===== src/rtl/fetch_unit_pkg.sv =====
// fetch_unit_pkg
//   Shared definitions for the instruction fetch slice:
//   - opcode constants decoded by the downstream control unit
//   - FSM state encoding of the fetch unit
//   - default reset PC and default memory wait budget
//   - branch_offset(): sign-extended, word-scaled branch displacement
package fetch_unit_pkg;

   localparam logic [5:0] OP_RTYPE  = 6'b000000;
   localparam logic [5:0] OP_LW     = 6'b100011;
   localparam logic [5:0] OP_SW     = 6'b101011;
   localparam logic [5:0] OP_BRANCH = 6'b000100;
   localparam logic [5:0] OP_ADDI   = 6'b001000;
   localparam logic [5:0] OP_ADDIU  = 6'b001001;

   typedef enum logic [1:0] {
      ST_FETCH = 2'd0,
      ST_ISSUE = 2'd1,
      ST_ERROR = 2'd2
   } state_t;

   localparam logic [31:0] DEFAULT_RESET_PC = 32'h0000_0000;
   localparam int          DEFAULT_MAX_WAIT = 16;

   // 16-bit immediate -> 32-bit byte displacement (word offset times 4).
   function automatic logic [31:0] branch_offset(input logic [15:0] imm);
      return {{14{imm[15]}}, imm, 2'b00};
   endfunction

endpackage


===== src/rtl/fetch_unit_if.sv =====
// fetch_unit_if
//   Instruction-memory read bus between the fetch unit and the memory.
//   imem_req   : read request (fetch unit -> memory)
//   imem_addr  : word-aligned read address (fetch unit -> memory)
//   imem_rdata : instruction word, valid with imem_ready (memory -> fetch unit)
//   imem_ready : memory returns data this cycle (memory -> fetch unit)
//   master modport = fetch unit side, slave modport = memory side.
interface fetch_unit_if;

   logic        imem_req;
   logic [31:0] imem_addr;
   logic [31:0] imem_rdata;
   logic        imem_ready;

   modport master (
      output imem_req,
      output imem_addr,
      input  imem_rdata,
      input  imem_ready
   );

   modport slave (
      input  imem_req,
      input  imem_addr,
      output imem_rdata,
      output imem_ready
   );

endinterface


===== src/rtl/fetch_unit_pc_next_calc.sv =====
// pc_next_calc
//   Purely combinational next-PC computation.
//   pc      : address of the instruction being retired
//   imm     : instr[15:0], branch displacement in words
//   branch  : branch control from the control unit
//   zero    : ALU zero flag
//   pc_next : pc + 4, plus the scaled displacement when branch and zero are set
//   All arithmetic wraps modulo 2^32.
module pc_next_calc
   import fetch_unit_pkg::*;
(
   input  logic [31:0] pc,
   input  logic [15:0] imm,
   input  logic        branch,
   input  logic        zero,
   output logic [31:0] pc_next
);

   logic [31:0] pc_plus4;

   assign pc_plus4 = pc + 32'd4;
   assign pc_next  = (branch && zero) ? (pc_plus4 + branch_offset(imm)) : pc_plus4;

endmodule


===== src/rtl/fetch_unit.sv =====
// fetch_unit
//   Single-outstanding instruction fetcher with a FETCH / ISSUE / ERROR FSM.
//   Parameters:
//     RESET_PC : address of the first fetch after reset
//     MAX_WAIT : FETCH cycles without imem_ready before fetch_error sets
//   Ports:
//     clk, reset  : clock and synchronous active-high reset
//     mem         : instruction-memory bus (master side)
//     stall       : downstream not ready, hold the issued instruction
//     branch,zero : branch decision inputs, used only when leaving ISSUE
//     instr       : captured instruction word
//     opcode      : instr[31:26]
//     instr_valid : instr/opcode/pc valid (ISSUE state)
//     pc          : address of the held instruction, also the fetch address
//     fetch_error : sticky memory timeout flag, cleared only by reset
module fetch_unit
   import fetch_unit_pkg::*;
#(
   parameter logic [31:0] RESET_PC = DEFAULT_RESET_PC,
   parameter int          MAX_WAIT = DEFAULT_MAX_WAIT
)
(
   input  logic               clk,
   input  logic               reset,
   fetch_unit_if.master       mem,
   input  logic               stall,
   input  logic               branch,
   input  logic               zero,
   output logic [31:0]        instr,
   output logic [5:0]         opcode,
   output logic               instr_valid,
   output logic [31:0]        pc,
   output logic               fetch_error
);

   // Counter must be able to hold MAX_WAIT itself.
   localparam int                WAIT_W    = $clog2(MAX_WAIT + 1);
   localparam logic [WAIT_W-1:0] WAIT_LAST = WAIT_W'(MAX_WAIT - 1);

   state_t            state_reg;
   state_t            state_next;
   logic [31:0]       pc_reg;
   logic [31:0]       pc_next;
   logic [31:0]       instr_reg;
   logic [WAIT_W-1:0] wait_cnt_reg;
   logic              fetch_error_reg;
   logic              wait_expired;

   // True on the FETCH cycle that would bring the counter up to MAX_WAIT.
   assign wait_expired = (wait_cnt_reg == WAIT_LAST);

   pc_next_calc u_pc_next_calc (
      .pc      (pc_reg),
      .imm     (instr_reg[15:0]),
      .branch  (branch),
      .zero    (zero),
      .pc_next (pc_next)
   );

   // ---- FSM: state register ----
   always_ff @(posedge clk) begin
      if (reset) begin
         state_reg <= ST_FETCH;
      end else begin
         state_reg <= state_next;
      end
   end

   // ---- FSM: next-state logic ----
   always_comb begin
      state_next = state_reg;
      case (state_reg)
         ST_FETCH: begin
            if (mem.imem_ready) begin
               state_next = ST_ISSUE;
            end else if (wait_expired) begin
               state_next = ST_ERROR;
            end
         end
         ST_ISSUE: begin
            if (!stall) begin
               state_next = ST_FETCH;
            end
         end
         ST_ERROR: begin
            state_next = ST_ERROR;
         end
         default: begin
            state_next = ST_FETCH;
         end
      endcase
   end

   // ---- FSM: outputs ----
   always_comb begin
      mem.imem_req = 1'b0;
      instr_valid  = 1'b0;
      case (state_reg)
         ST_FETCH: mem.imem_req = 1'b1;
         ST_ISSUE: instr_valid  = 1'b1;
         default: begin
            mem.imem_req = 1'b0;
            instr_valid  = 1'b0;
         end
      endcase
   end

   // ---- datapath: pc, instruction, wait counter, error flag ----
   always_ff @(posedge clk) begin
      if (reset) begin
         pc_reg          <= {RESET_PC[31:2], 2'b00};
         instr_reg       <= 32'h0;
         wait_cnt_reg    <= '0;
         fetch_error_reg <= 1'b0;
      end else begin
         case (state_reg)
            ST_FETCH: begin
               if (mem.imem_ready) begin
                  instr_reg <= mem.imem_rdata;
               end else begin
                  wait_cnt_reg <= wait_cnt_reg + WAIT_W'(1);
                  if (wait_expired) begin
                     fetch_error_reg <= 1'b1;
                  end
               end
            end
            ST_ISSUE: begin
               // Leaving ISSUE is the only way into FETCH, so the counter
               // is cleared here to start every fetch from zero.
               if (!stall) begin
                  pc_reg       <= pc_next;
                  wait_cnt_reg <= '0;
               end
            end
            default: begin
            end
         endcase
      end
   end

   assign mem.imem_addr = pc_reg;
   assign pc            = pc_reg;
   assign instr         = instr_reg;
   assign opcode        = instr_reg[31:26];
   assign fetch_error   = fetch_error_reg;

endmodule

===== src/flat_wrapper.sv =====
// flat-port wrapper written by rule: the top's interface ports become plain ports
module fetch_unit_flat import fetch_unit_pkg::*;
#(
   parameter logic [31:0] RESET_PC = DEFAULT_RESET_PC,
   parameter int          MAX_WAIT = DEFAULT_MAX_WAIT
)
  (clk, reset, stall, branch, zero, instr, opcode, instr_valid, pc, fetch_error, mem_imem_req, mem_imem_addr, mem_imem_rdata, mem_imem_ready);
  fetch_unit_if mem_i ();
  input  logic clk;
  input  logic reset;
  input  logic stall;
  input  logic branch;
  input  logic zero;
  output logic [31:0] instr;
  output logic [5:0] opcode;
  output logic instr_valid;
  output logic [31:0] pc;
  output logic fetch_error;
  output wire logic [$bits(mem_i.imem_req)-1:0] mem_imem_req;
  output wire logic [$bits(mem_i.imem_addr)-1:0] mem_imem_addr;
  input wire logic [$bits(mem_i.imem_rdata)-1:0] mem_imem_rdata;
  input wire logic [$bits(mem_i.imem_ready)-1:0] mem_imem_ready;
  assign mem_imem_req = mem_i.imem_req;
  assign mem_imem_addr = mem_i.imem_addr;
  assign mem_i.imem_rdata = mem_imem_rdata;
  assign mem_i.imem_ready = mem_imem_ready;
  fetch_unit #(.RESET_PC(RESET_PC), .MAX_WAIT(MAX_WAIT)) u_core (.clk(clk), .reset(reset), .mem(mem_i), .stall(stall), .branch(branch), .zero(zero), .instr(instr), .opcode(opcode), .instr_valid(instr_valid), .pc(pc), .fetch_error(fetch_error));
endmodule

===== config.mk =====
export PLATFORM = asap7
export DESIGN_NAME = fetch_unit_flat
export DESIGN_NICKNAME = d
export VERILOG_FILES = /design/src/rtl/fetch_unit_pkg.sv /design/src/rtl/fetch_unit_if.sv /design/src/rtl/fetch_unit_pc_next_calc.sv /design/src/rtl/fetch_unit.sv /design/src/flat_wrapper.sv
export SDC_FILE = /design/constraint.sdc
export NUM_CORES = 1
export LEC_CHECK = 0
export BUFFER_PORTS_ARGS = -buffer_cell BUFx2_ASAP7_75t_R
export CORE_MARGIN = 1
export CORE_UTILIZATION = 62
export CORNER = WC
export DETAILED_ROUTE_END_ITERATION = 16
export PLACE_DENSITY = 0.95
export SYNTH_ARGS = -nofsm -noshare
export SYNTH_HDL_FRONTEND = slang
export SYNTH_SLANG_ARGS = --single-unit
export TNS_END_PERCENT = 10

===== constraint.sdc =====
# times in ps, capacitances in fF
create_clock -name clk -period 1677 [get_ports clk]
set_clock_uncertainty 15 [all_clocks]
set_input_delay 0 -clock clk [delete_from_list [all_inputs] [get_ports clk]]
set_output_delay 0 -clock clk [all_outputs]
set_load 10 [all_outputs]

==> results by group, run 1 <==
Worst setup path
  • Reg2reg setup slack: 747 ps
  • Worst r2r src: u_core.mem.imem_addr[2]$_SDFFE_PP0P_
  • CP Class: flip-flop to flip-flop
  • Worst path max stage delay: 140 ps
  • Critical-path cell with the highest stage delay: OR5x1
  • Worst reg2reg path depth: 11
  • Reg2reg end: u_core.mem.imem_addr[30]$_SDFFE_PP0P_
  • Setup crit end kind: flip-flop
  • Startpoint Class: flip-flop
  • Required @ worst endpoint: 1756 ps
  • CP Max Fanout: 15
  • Crit path DAT: 1008 ps
  • Crit-path cells: OR5x1, OR4x1, NOR2x1, XNOR2x2, OR5x1, OA21x2, OR3x1, AO21x1, AO21x1, AND4x1, OR4x1

Placed design
  • Post-DP HPWL: roughly 1.6 mm
  • Pre-CTS WS: around 760 ps
  • Buffers on Ports: 138
  • Placer Congestion: 0.576

Global route
  • Largest net degree at the start of global routing: 47
  • Vias in the first global route: ~7.5k
  • First-pass GRT wire length: between 3 and 4 mm
  • Gr usage total: 0.133
  • Remaining Overflow, GRT: 0

Floorplanning
  • Die Y: 14.5 um
  • Die X: 14.5 um
  • Starting Density: 0.638
  • Standard-cell row count: 45
  • Core outline area: 151 um2
  • Die Area: 209 um2
  • I/O Pins: 143

STA
  • Hold slack: 11.2 ps
  • Setup ws final: 747 ps
  • Fmax: 1080 MHz
  • Setup-failing EPs final: 0
  • Setup TNS Final: 0 ps
  • Fin crit period: approximately 930 ps
  • Period utilization: 0.554
  • Final hold viol count: 0
  • Max-slew violation count: 0
  • Worst slew margin: 0.281
  • RSZ-0062 raised after global routing: no
  • Worst slew pin tran: 230 ps

Pwr
  • Sw Share: 0.364
  • Clock power share: 0.264
  • Leakage Power: ~1500 nW
  • Comb pwr share: 0.367
  • Sw Pwr: 0.0000433 W
  • Internal: 0.0000742 W
  • Sequential power share: 0.369
  • PD cells: 1080 nW/um2
  • VDD IR-drop max: 448 uV

Synth
  • FF+latch count, synth: 70
  • Top cells by area, synth: DFFHQNx1 (21%), XNOR2x2 (11%), BUFx2 (8.4%), AO21x1 (6.2%), OA211x2 (5.3%)
  • FFs w/ async S/R, synth: 0
  • Leading area contributor after synthesis: DFFHQNx1
  • Ys flop type: DFFHQNx1
  • Average cell area after synthesis: between 0.1 and 0.15 um2
  • Synth unique cells: 41
  • Synth Warn #: 1
  • Seq/Total Area, Yosys: 0.212
  • Area share of the largest cell type after synthesis: 0.212
  • Synthesized area: 96.2 um2
  • Post-Synthesis Cells: 825

Route
  • Total number of vias: between 8k and 9k
  • Via/cell ratio: 7.78
  • Detailed Route Iter0 Violations: 214
  • DR pass1 iterations: 4
  • DRC Markers: 0
  • M4 wire len: around 350 um
  • M2 Wirelength: between 700 and 800 um
  • Routed WL: ~2.4 mm
  • Final ANT Viol Nets: 0
  • DR WL/cell: 2.22 um
  • M3 WL: around 1.2 mm

Clock network
  • Max Root-Sink Buffers: 2
  • Clock latency on the worst-skew pair: between 90 and 100 ps
  • H-Tree Depth: 3
  • Post-CTS setup buffer count: 0
  • Reg clk slew, reported paths: 41 ps
  • Clock Root Buffer: BUFx4
  • Hold buffer count at CTS: 103
  • Cts bufs inserted: 9
  • CTS tree: built
  • Post_cts resized: 0
  • Clock sinks: 70

Job
  • Max-Cap Viols: 0

Layout
  • Largest register FFs: 32
  • Final core occ: 0.729
  • Syn-to-layout area delta: 14.3%
  • Area of the multi-input gates: 63.5 um2
  • Register Area: 20.4 um2
  • N_diodes: 0
  • # nets final: 1005
  • Share of cells above drive strength 1: 0.510
  • Fillcell total: roughly 690

Status
  • Status: finished, final reports clean

Min path
  • Hold EP: u_core.instr[2]$_SDFFE_PP0P_
  • HP Start: mem_imem_rdata[2]
  • Worst min path class: primary input to flip-flop
  • Hold depth: 5
cells in the final DEF, fill, tap and decap left out, types with 9 or more instances in the layout:
master    instances
BUFx2           244
INVx1            77
DFFHQNx1         70
AO21x1           68
XNOR2x2          63
OA211x2          44
AND2x2           43
OR3x1            38
NAND2x1          33
OR4x1            29
OA21x2           29
OR2x2            27
AND3x1           25
NOR2x1           18
AOI21x1          14
AO22x1           14
AND4x1           13
OAI21x1          10
AO221x1          10
OA31x2            9
BUFx4             9
metrics by stage:
step | area [um2] | power, W | cells
5_1_grt | 110 | 0.000121 | 1059
6_report | 110 | 0.000119 | 1059
4_1_cts | 110 | 0.000118 | 1059
2_1_floorplan | 96.3 | 0.0000809 | 828
3_5_place_dp | 101 | 0.0000844 | 941
3_3_place_gp | 101 | 0.0000841 | 941
final cells by class:
class                      instances  share of cell area
tap                               90              0.0239
sequential                        70               0.186
timing repair buffer             244               0.162
tie                                4             0.00159
clock inverter                     3             0.00252
inverter                          79              0.0317
multi-input combinational        557               0.578
clock buffer                      12              0.0152
metal layers:
layer  up-vias  part of all wire  global-route usage
M4         116              0.15              0.0536
M7           -                 0                   0
M5           0             0.034              0.0365
M1        3105                 -                   -
M6           0                 0                   0
M3         703              0.51               0.280
M2        4317              0.31               0.273
power groups by stage:
stage	clock network, W	registers, W	logic (W)
floorplan	0	0.0000446	0.0000363
global placement	0	0.0000453	0.0000387
detailed placement	0	0.0000454	0.0000391
CTS	0.0000310	0.0000439	0.0000429
global route	0.0000324	0.0000440	0.0000449
finish	0.0000314	0.0000439	0.0000437
synthesized netlist by cell type, drive strengths merged, types with 3 or more instances:
library cell / number
AND4: 13
AO21: 68
NAND3: 6
BUF: 118
OR3: 38
AO32: 6
AO31: 3
OR5: 8
AOI211: 8
XNOR2: 67
AOI21: 14
AO22: 15
OAI21: 10
AND2: 43
OA211: 44
MAJ: 5
AND3: 25
AO221: 10
AO211: 3
OAI22: 3
OR2: 27
OA21: 29
NOR2: 18
NAND2: 33
NOR3: 5
OA31: 9
OR4: 29
INV: 79
AND5: 6
DFFHQN: 70
XOR2: 3
kinds of logic after synthesis:
family                     after synthesis  synth area share
and+or+nand+nor                        251             0.247
adders and majority gates                7            0.0111
AOI/OAI and AO/OA                      229             0.285
DFF                                     70             0.212
other                                    1          0.000455
xor gates and xnor gates                70             0.117
buffers and inverters                  197             0.127
how the worst max path moves through the flow:
stage,start,endpoint,cells past startpoint
after CTS,u_core.mem.imem_addr[2]$_SDFFE_PP0P_,u_core.mem.imem_addr[30]$_SDFFE_PP0P_,11
after floorplan,u_core.instr[0]$_SDFFE_PP0P_,u_core.mem.imem_addr[23]$_SDFFE_PP0P_,14
final,u_core.mem.imem_addr[2]$_SDFFE_PP0P_,u_core.mem.imem_addr[30]$_SDFFE_PP0P_,11
after global routing,u_core.mem.imem_addr[2]$_SDFFE_PP0P_,u_core.mem.imem_addr[30]$_SDFFE_PP0P_,11
after global placement,u_core.mem.imem_addr[2]$_SDFFE_PP0P_,u_core.mem.imem_addr[30]$_SDFFE_PP0P_,11
after detailed placement,u_core.mem.imem_addr[2]$_SDFFE_PP0P_,u_core.mem.imem_addr[30]$_SDFFE_PP0P_,11
worst max-delay path: cells and delay by family, from the launching register on:
kind	cells	cell delay (ps)
AOI/OAI and AO/OA	3	141
xor gates and xnor gates	1	80
and+or+nand+nor	7	552
DFF	1	135
(Power assumes the default switching activity.)
==> run 2, diff against run 1 <==
--- a/config.mk
+++ b/config.mk
@@ -7,10 +7,10 @@
 export LEC_CHECK = 0
 export BUFFER_PORTS_ARGS = -buffer_cell BUFx2_ASAP7_75t_R
 export CORE_MARGIN = 1
-export CORE_UTILIZATION = 62
+export CORE_UTILIZATION = 58
 export CORNER = WC
 export DETAILED_ROUTE_END_ITERATION = 16
-export PLACE_DENSITY = 0.95
+export PLACE_DENSITY = 0.92
 export SYNTH_ARGS = -nofsm -noshare
 export SYNTH_HDL_FRONTEND = slang
 export SYNTH_SLANG_ARGS = --single-unit
==> constraint.sdc (replaced) <==
# times in ps, capacitances in fF
create_clock -name clk -period 970 [get_ports clk]
set_clock_uncertainty 15 [all_clocks]
set_input_delay 0 -clock clk [delete_from_list [all_inputs] [get_ports clk]]
set_output_delay 0 -clock clk [all_outputs]
set_load 10 [all_outputs]
==> run 2 against run 1 <==
First-iteration DRC count shrank 5.6%; wire length down 1.1%; design area is 1.1% higher; sequential power increased by 72%; largest cell class unchanged; worst hold slack better by 1.2 ps; utilization fell by 4.7 points; count of clock-buffer cells in the layout up 1; cell count up 1.1%; via count grew 0.47%; combinational power rose by 71%; global-route usage down 0.79 points; worst setup slack got worse by 660 ps.
==> results by group, run 2 (synthesis results as in run 1) <==
Global route
  • Busiest grt layer: M2 (was M3)
  • Largest net degree at the start of global routing: 46 (was 47)
  • Remaining Overflow, GRT: 0 (unchanged)
  • Grt M2 use: 0.266 (was 0.273)
  • First-pass GRT wire length: 3.65 mm (was 3.62 mm)
  • GR M3 Demand/Resource: 0.262 (was 0.280)
  • Vias in the first global route: 7568 (was 7514)
  • M4 Use GR: 0.0539 (was 0.0536)
  • Gr usage total: 0.125 (was 0.133)

STA
  • Fin crit period: 881 ps (was 930 ps)
  • RSZ-0062 raised after global routing: no (unchanged)
  • Setup ws final: 89.1 ps (was 747 ps)
  • Fmax: 1140 MHz (was 1080 MHz)
  • Period utilization: 0.908 (was 0.554)
  • Worst slew margin: 0.271 (was 0.281)
  • Worst slew pin tran: 233 ps (was 230 ps)
  • Setup-failing EPs final: 0 (unchanged)
  • Setup TNS Final: 0 ps (unchanged)
  • Final hold viol count: 0 (unchanged)
  • Max-slew violation count: 0 (unchanged)

Layout
  • Fillcell total: 764 (was 693)
  • Share of cells above drive strength 1: 0.514 (was 0.510)
  • N_diodes: 0 (unchanged)
  • Syn-to-layout area delta: 15.6% (was 14.3%)
  • # nets final: 1013 (was 1005)
  • Most common cell after layout, fill and taps aside: BUFx2 (unchanged)
  • Most frequent cells in the layout: BUFx2 (253), INVx1 (77), DFFHQNx1 (70), AO21x1 (68), XNOR2x2 (63) (was BUFx2 (244), INVx1 (77), DFFHQNx1 (70), AO21x1 (68), XNOR2x2 (63))
  • Largest register FFs: 32 (unchanged)

Clock network
  • Reg clk slew, reported paths: 38 ps (was 41 ps)
  • CTS tree: built (unchanged)
  • Post_cts resized: 0 (unchanged)
  • Clock Root Buffer: BUFx4 (unchanged)
  • H-Tree Depth: 3 (unchanged)
  • Cts bufs inserted: 9 (unchanged)
  • Clock sinks: 70 (unchanged)
  • Clock latency on the worst-skew pair: 97 ps (was 98 ps)
  • Max Root-Sink Buffers: 2 (unchanged)

Worst setup path
  • Required @ worst endpoint: 1048 ps (was 1756 ps)
  • CP Max Fanout: 8 (was 15)
  • Startpoint Class: flip-flop (unchanged)
  • Critical-path cell with the highest stage delay: DFFHQNx1 (was OR5x1)
  • Crit path DAT: 958 ps (was 1008 ps)
  • Crit path max-delay family: compound AO/OA/AOI/OAI gates (was simple AND/OR/NAND/NOR gates)
  • Worst Path Buf+Inv: 0 (unchanged)
  • Setup crit end kind: flip-flop (unchanged)
  • Crit-path cells: XNOR2x2, FAx1, FAx1, MAJx2, MAJx2, OA211x2, OA211x2, OA21x2, OAI21x1, AOI211x1, OR4x1, OA211x2 (was OR5x1, OR4x1, NOR2x1, XNOR2x2, OR5x1, OA21x2, OR3x1, AO21x1, AO21x1, AND4x1, OR4x1)
  • Worst path max stage delay: 124 ps (was 140 ps)
  • CP Class: flip-flop to flip-flop (unchanged)
  • CP dominant cell by count: OA211x2

Placed design
  • Post-DP HPWL: 1.59 mm (was 1.57 mm)
  • Buffers on Ports: 138 (unchanged)
  • Placer Congestion: 0.591 (was 0.576)
  • Pre-CTS WS: 105 ps (was 765 ps)

Pwr
  • VDD IR-drop max: 1040 uV (was 448 uV)
  • PD cells: 1940 nW/um2 (was 1080 nW/um2)
  • Leakage Power: 1500 nW (was 1480 nW)

Route
  • DRC Markers: 0 (unchanged)
  • Detailed Route Iter0 Violations: 202 (was 214)
  • Total number of vias: 8280 (was 8241)
  • Via/cell ratio: 7.73 (was 7.78)
  • DR pass1 iterations: 4 (unchanged)
  • Final ANT Viol Nets: 0 (unchanged)
  • DR WL/cell: 2.17 um (was 2.22 um)
  • Routed WL: 2.33 mm (was 2.35 mm)

Min path
  • Worst min path class: primary input to flip-flop (unchanged)

Floorplanning
  • Core outline area: 163 um2 (was 151 um2)
  • Die Area: 221 um2 (was 209 um2)
  • Die X: 14.9 um (was 14.5 um)
  • Starting Density: 0.590 (was 0.638)
  • Standard-cell row count: 47 (was 45)
  • Die Y: 14.9 um (was 14.5 um)
  • I/O Pins: 143 (unchanged)

Status
  • Status: finished, final reports clean (unchanged)

Job
  • Max-Cap Viols: 0 (unchanged)
run 2: what timing repair did:
action | CTS | global route
hold buffers | 103 | 0
endpoints found under the setup margin | 0 | 0
endpoints found under the hold margin | 41 | 0
setup buffers | 0 | 0
run 2: layout make-up:
class                   count  area [um2]  area share
clock buffers              13        2.30      0.0207
tie cells                   4       0.175     0.00157
multi-input cells         557        63.5       0.571
repair buffers            252        18.4       0.165
inverters                  79        3.48      0.0313
well taps                  94        2.74      0.0246
clock inverters             2       0.175     0.00157
flip-flops and latches     70        20.4       0.184
run 2: metal layers:
metal	vias to the layer above	routed length [um]
M2	4384	757
M5	2	53
M7	-	0
M3	667	1170
M4	104	338
M1	3123	-
M6	0	4
run 2: power by group:
part	internal, W	switching (W)
logic	0.0000294	0.0000442
registers	0.0000717	0.00000355
clock network	0.0000389	0.0000264
total	0.000140	0.0000742
run 2: path summary, 6_finish.rpt:
check | from | to | slack [ps] | cells past startpoint
worst max-delay path | u_core.mem.imem_addr[3]$_SDFFE_PP0P_ | u_core.mem.imem_addr[23]$_SDFFE_PP0P_ | 89 | 12
worst min-delay path | mem_imem_rdata[21] | u_core.instr[21]$_SDFFE_PP0P_ | 12 | 5
worst max register to register | u_core.mem.imem_addr[3]$_SDFFE_PP0P_ | u_core.mem.imem_addr[23]$_SDFFE_PP0P_ | 89 | 12
worst min register to register | u_core.fetch_error$_SDFFE_PP0P_ | u_core.fetch_error$_SDFFE_PP0P_ | 65 | 1
run 2: worst min-delay path, cell delays in order:
cell and delay [ps]:
BUFx2 19, BUFx2 23, BUFx2 23, OA211x2 35, BUFx2 24
run 2: per-stage QoR:
step	total power (W)	hold WS [ps]	utilization	instances	instance area, um2
final	0.000216	12.4	0.682	1071	111
after global routing	0.000220	7.27	0.682	1071	111
after CTS	0.000215	9.50	0.682	1071	111
after detailed placement	0.000145	38.3	0.621	953	101
after global placement	0.000145	36.2	0.621	953	101
after floorplan	0.000139	16.8	-	828	96.3
==> run 3, diff against run 2 <==
--- a/config.mk
+++ b/config.mk
@@ -6,11 +6,13 @@
 export NUM_CORES = 1
 export LEC_CHECK = 0
 export BUFFER_PORTS_ARGS = -buffer_cell BUFx2_ASAP7_75t_R
+export CELL_PAD_IN_SITES_DETAIL_PLACEMENT = 1
+export CELL_PAD_IN_SITES_GLOBAL_PLACEMENT = 1
 export CORE_MARGIN = 1
-export CORE_UTILIZATION = 58
+export CORE_UTILIZATION = 44
 export CORNER = WC
 export DETAILED_ROUTE_END_ITERATION = 16
-export PLACE_DENSITY = 0.92
+export PLACE_DENSITY = 0.91
 export SYNTH_ARGS = -nofsm -noshare
 export SYNTH_HDL_FRONTEND = slang
 export SYNTH_SLANG_ARGS = --single-unit
==> run 3 against run 2 <==
Register-to-register slack got worse by 33 ps; die area rose by 27%; total power fell by 6.9%; design area fell by 0.30%; largest power group is now combinational cells; highest routed layer is now M5; sequential cell count did not move; sequential power barely moved; cell count rose by 1.4%; critical path depth fell by 1; clock power fell by 25%; worst hold slack got worse by 1.6 ps; count of clock-buffer cells in the layout rose by 1; global-route usage fell by 0.84 points.
==> results by group, run 3 (synthesis results as in run 1) <==
Status
  • Status: finished, final reports clean (unchanged)

Worst setup path
  • Required @ worst endpoint: 1044 ps (was 1048 ps)
  • Startpoint Class: flip-flop (unchanged)
  • Crit-path cells: OR5x1, OR4x1, NOR2x1, XNOR2x2, OR5x1, OA21x2, OR3x1, AO21x1, AO21x1, AND4x1, OR4x1 (was XNOR2x2, FAx1, FAx1, MAJx2, MAJx2, OA211x2, OA211x2, OA21x2, OAI21x1, AOI211x1, OR4x1, OA211x2)
  • Critical Path Start: u_core.mem.imem_addr[2]$_SDFFE_PP0P_ (was u_core.mem.imem_addr[3]$_SDFFE_PP0P_)
  • Worst path max stage delay: 141 ps (was 124 ps)
  • Critical-path cell with the highest stage delay: OR4x1 (was DFFHQNx1)
  • WP depth: 11 (was 12)
  • Setup crit end kind: flip-flop (unchanged)
  • Reg2reg setup slack: 56 ps (was 89 ps)
  • CP Class: flip-flop to flip-flop (unchanged)
  • CP Max Fanout: 15 (was 8)
  • Reg2reg end: u_core.mem.imem_addr[30]$_SDFFE_PP0P_ (was u_core.mem.imem_addr[23]$_SDFFE_PP0P_)
  • Worst setup endpoint: u_core.mem.imem_addr[30]$_SDFFE_PP0P_ (was u_core.mem.imem_addr[23]$_SDFFE_PP0P_)
  • Worst reg2reg path depth: 11 (was 12)
  • Crit path DAT: 988 ps (was 958 ps)
  • Worst Path Buf+Inv: 0 (unchanged)
  • Crit path max-delay family: simple AND/OR/NAND/NOR gates (was compound AO/OA/AOI/OAI gates)
  • Worst r2r src: u_core.mem.imem_addr[2]$_SDFFE_PP0P_ (was u_core.mem.imem_addr[3]$_SDFFE_PP0P_)

STA
  • Worst slew pin tran: 244 ps (was 233 ps)
  • Final hold viol count: 0 (unchanged)
  • Max-slew violation count: 0 (unchanged)
  • Setup TNS Final: 0 ps (unchanged)
  • Worst slew margin: 0.236 (was 0.271)
  • Setup-failing EPs final: 0 (unchanged)
  • Fmax: 1090 MHz (was 1140 MHz)
  • Period utilization: 0.942 (was 0.908)
  • Setup ws final: 56.4 ps (was 89.1 ps)
  • RSZ-0062 raised after global routing: no (unchanged)
  • Fin crit period: 914 ps (was 881 ps)

Global route
  • Gr usage total: 0.117 (was 0.125)
  • Vias in the first global route: 7995 (was 7568)
  • Remaining Overflow, GRT: 0 (unchanged)
  • First-pass GRT wire length: 4.23 mm (was 3.65 mm)
  • Largest net degree at the start of global routing: 47 (was 46)

Placed design
  • Inst Count DP: 966 (was 953)
  • Pre-CTS WS: 72.8 ps (was 105 ps)
  • Placer Congestion: 0.594 (was 0.591)
  • Post-DP HPWL: 1.86 mm (was 1.59 mm)
  • Buffers on Ports: 138 (unchanged)
  • Placed cell area: 102 um2 (was 101 um2)

Clock network
  • Reg clk slew, reported paths: 35 ps (was 38 ps)
  • Max Root-Sink Buffers: 2 (unchanged)
  • Clock sinks: 70 (unchanged)
  • CTS tree: built (unchanged)
  • Clock latency on the worst-skew pair: 96 ps (was 97 ps)
  • Cts bufs inserted: 9 (unchanged)
  • H-Tree Depth: 3 (unchanged)
  • Clock Root Buffer: BUFx4 (unchanged)

Layout
  • Fillcell total: 1555 (was 764)
  • Most frequent cells in the layout: BUFx2 (254), INVx1 (77), DFFHQNx1 (70), AO21x1 (68), XNOR2x2 (63) (was BUFx2 (253), INVx1 (77), DFFHQNx1 (70), AO21x1 (68), XNOR2x2 (63))
  • Design area: 111 um2 (about the same)
  • # nets final: 1013 (unchanged)
  • Largest register FFs: 32 (unchanged)
  • N_diodes: 0 (unchanged)
  • Share of cells above drive strength 1: 0.514 (about the same)
  • Most common cell after layout, fill and taps aside: BUFx2 (unchanged)
  • Syn-to-layout area delta: 15.2% (was 15.6%)
  • Final Non-Filler Cells: 1086 (was 1071)

Floorplanning
  • Standard-cell row count: 54 (was 47)
  • Die X: 16.8 um (was 14.9 um)
  • Die Area: 282 um2 (was 221 um2)
  • I/O Pins: 143 (unchanged)
  • Core outline area: 215 um2 (was 163 um2)
  • Starting Density: 0.448 (was 0.590)
  • Die Y: 16.8 um (was 14.9 um)

Pwr
  • Internal: 0.000125 W (was 0.000140 W)
  • VDD IR-drop max: 539 uV (was 1040 uV)
  • Leakage Power: 1480 nW (was 1500 nW)
  • Sw Share: 0.372 (was 0.344)
  • Sequential power share: 0.377 (was 0.350)
  • Clock power share: 0.245 (was 0.303)
  • Sw Pwr: 0.0000747 W (was 0.0000742 W)
  • Comb pwr share: 0.378 (was 0.347)
  • PD cells: 1810 nW/um2 (was 1940 nW/um2)

Min path
  • Worst min path class: primary input to flip-flop (unchanged)

Route
  • DR pass1 iterations: 4 (unchanged)
  • Via/cell ratio: 7.72 (was 7.73)
  • DR WL/cell: 2.55 um (was 2.17 um)
  • Total number of vias: 8382 (was 8280)
  • M2 Wirelength: 964 um (was 757 um)
  • Final ANT Viol Nets: 0 (unchanged)
  • M3 WL: 1.41 mm (was 1.17 mm)
  • Detailed Route Iter0 Violations: 154 (was 202)
  • M4 wire len: 324 um (was 338 um)
  • Routed WL: 2.77 mm (was 2.33 mm)
  • DRC Markers: 0 (unchanged)

Job
  • Max-Cap Viols: 0 (unchanged)
-- run 3: changes by cell type in the layout (fill, tap and decap cells not counted) --
| cell | before | now |
|---|---|---|
| BUFx2 | 253 | 254 |
| INVx5 | 1 | 0 |
| BUFx4f | 0 | 1 |
| BUFx24 | 3 | 0 |
| INVx3 | 1 | 2 |
| BUFx10 | 0 | 2 |
-- run 3: timing repair --
item,in CTS,in global routing
hold buffers,104,0
setup buffers,0,0
hold endpoints to repair,41,0
endpoints found under the setup margin,0,0
gates resized for setup,0,0
-- run 3: how the worst min path moves through the flow --
stage                                                        to  start  cells past startpoint  slack [ps]
after floorplan                u_core.state_reg[0]$_SDFFE_PP0P_  stall                      3          17
after global placement         u_core.state_reg[0]$_SDFFE_PP0P_  reset                      2          39
after detailed placement    u_core.wait_cnt_reg[4]$_SDFFE_PP0P_  reset                      2          40
after CTS                 u_core.mem.imem_addr[27]$_SDFFE_PP0P_  reset                      5          10
after global routing      u_core.mem.imem_addr[24]$_SDFFE_PP0P_  reset                      6          11
final                     u_core.mem.imem_addr[27]$_SDFFE_PP0P_  reset                      5          11
-- run 3: layer usage --
| metal | up-vias | share of wire | global-route usage |
|---|---|---|---|
| M7 | - | 0 | 0 |
| M5 | 0 | 0.028 | 0.0243 |
| M3 | 577 | 0.51 | 0.250 |
| M2 | 4575 | 0.35 | 0.248 |
| M4 | 106 | 0.12 | 0.0417 |
| M6 | 0 | 0 | 0 |
| M1 | 3124 | - | - |
-- run 3: tightest hold or removal path, stage by stage --
cell	delay, ps
BUFx2	20
BUFx2	25
BUFx2	35
AO221x1	38
NOR3x1	23
-- run 3: area by class of cell --
class / count / area (um2) / share of cell area
clock inverter: 2 / 0.146 / 0.00132
tie: 4 / 0.175 / 0.00158
multi-input combinational: 557 / 63.5 / 0.573
timing repair buffer: 252 / 18.4 / 0.166
clock buffer: 14 / 1.59 / 0.0143
sequential: 70 / 20.4 / 0.184
inverter: 79 / 3.48 / 0.0314
tap: 108 / 3.15 / 0.0284
-- run 3: power groups by stage --
stage	clock network, W	logic (W)	registers (W)
floorplan	0	0.0000620	0.0000769
global route	0.0000508	0.0000784	0.0000759
finish	0.0000492	0.0000760	0.0000757
global placement	0	0.0000674	0.0000780
detailed placement	0	0.0000680	0.0000781
CTS	0.0000485	0.0000747	0.0000755
-- run 3: metrics by stage --
| step | utilization | total power [W] | hold WS [ps] |
|---|---|---|---|
| 4_1_cts | 0.516 | 0.000199 | 9.69 |
| 3_3_place_gp | 0.472 | 0.000145 | 39.3 |
| 6_report | 0.516 | 0.000201 | 10.8 |
| 3_5_place_dp | 0.472 | 0.000146 | 40.1 |
| 2_1_floorplan | - | 0.000139 | 16.8 |
| 5_1_grt | 0.516 | 0.000205 | 10.7 |
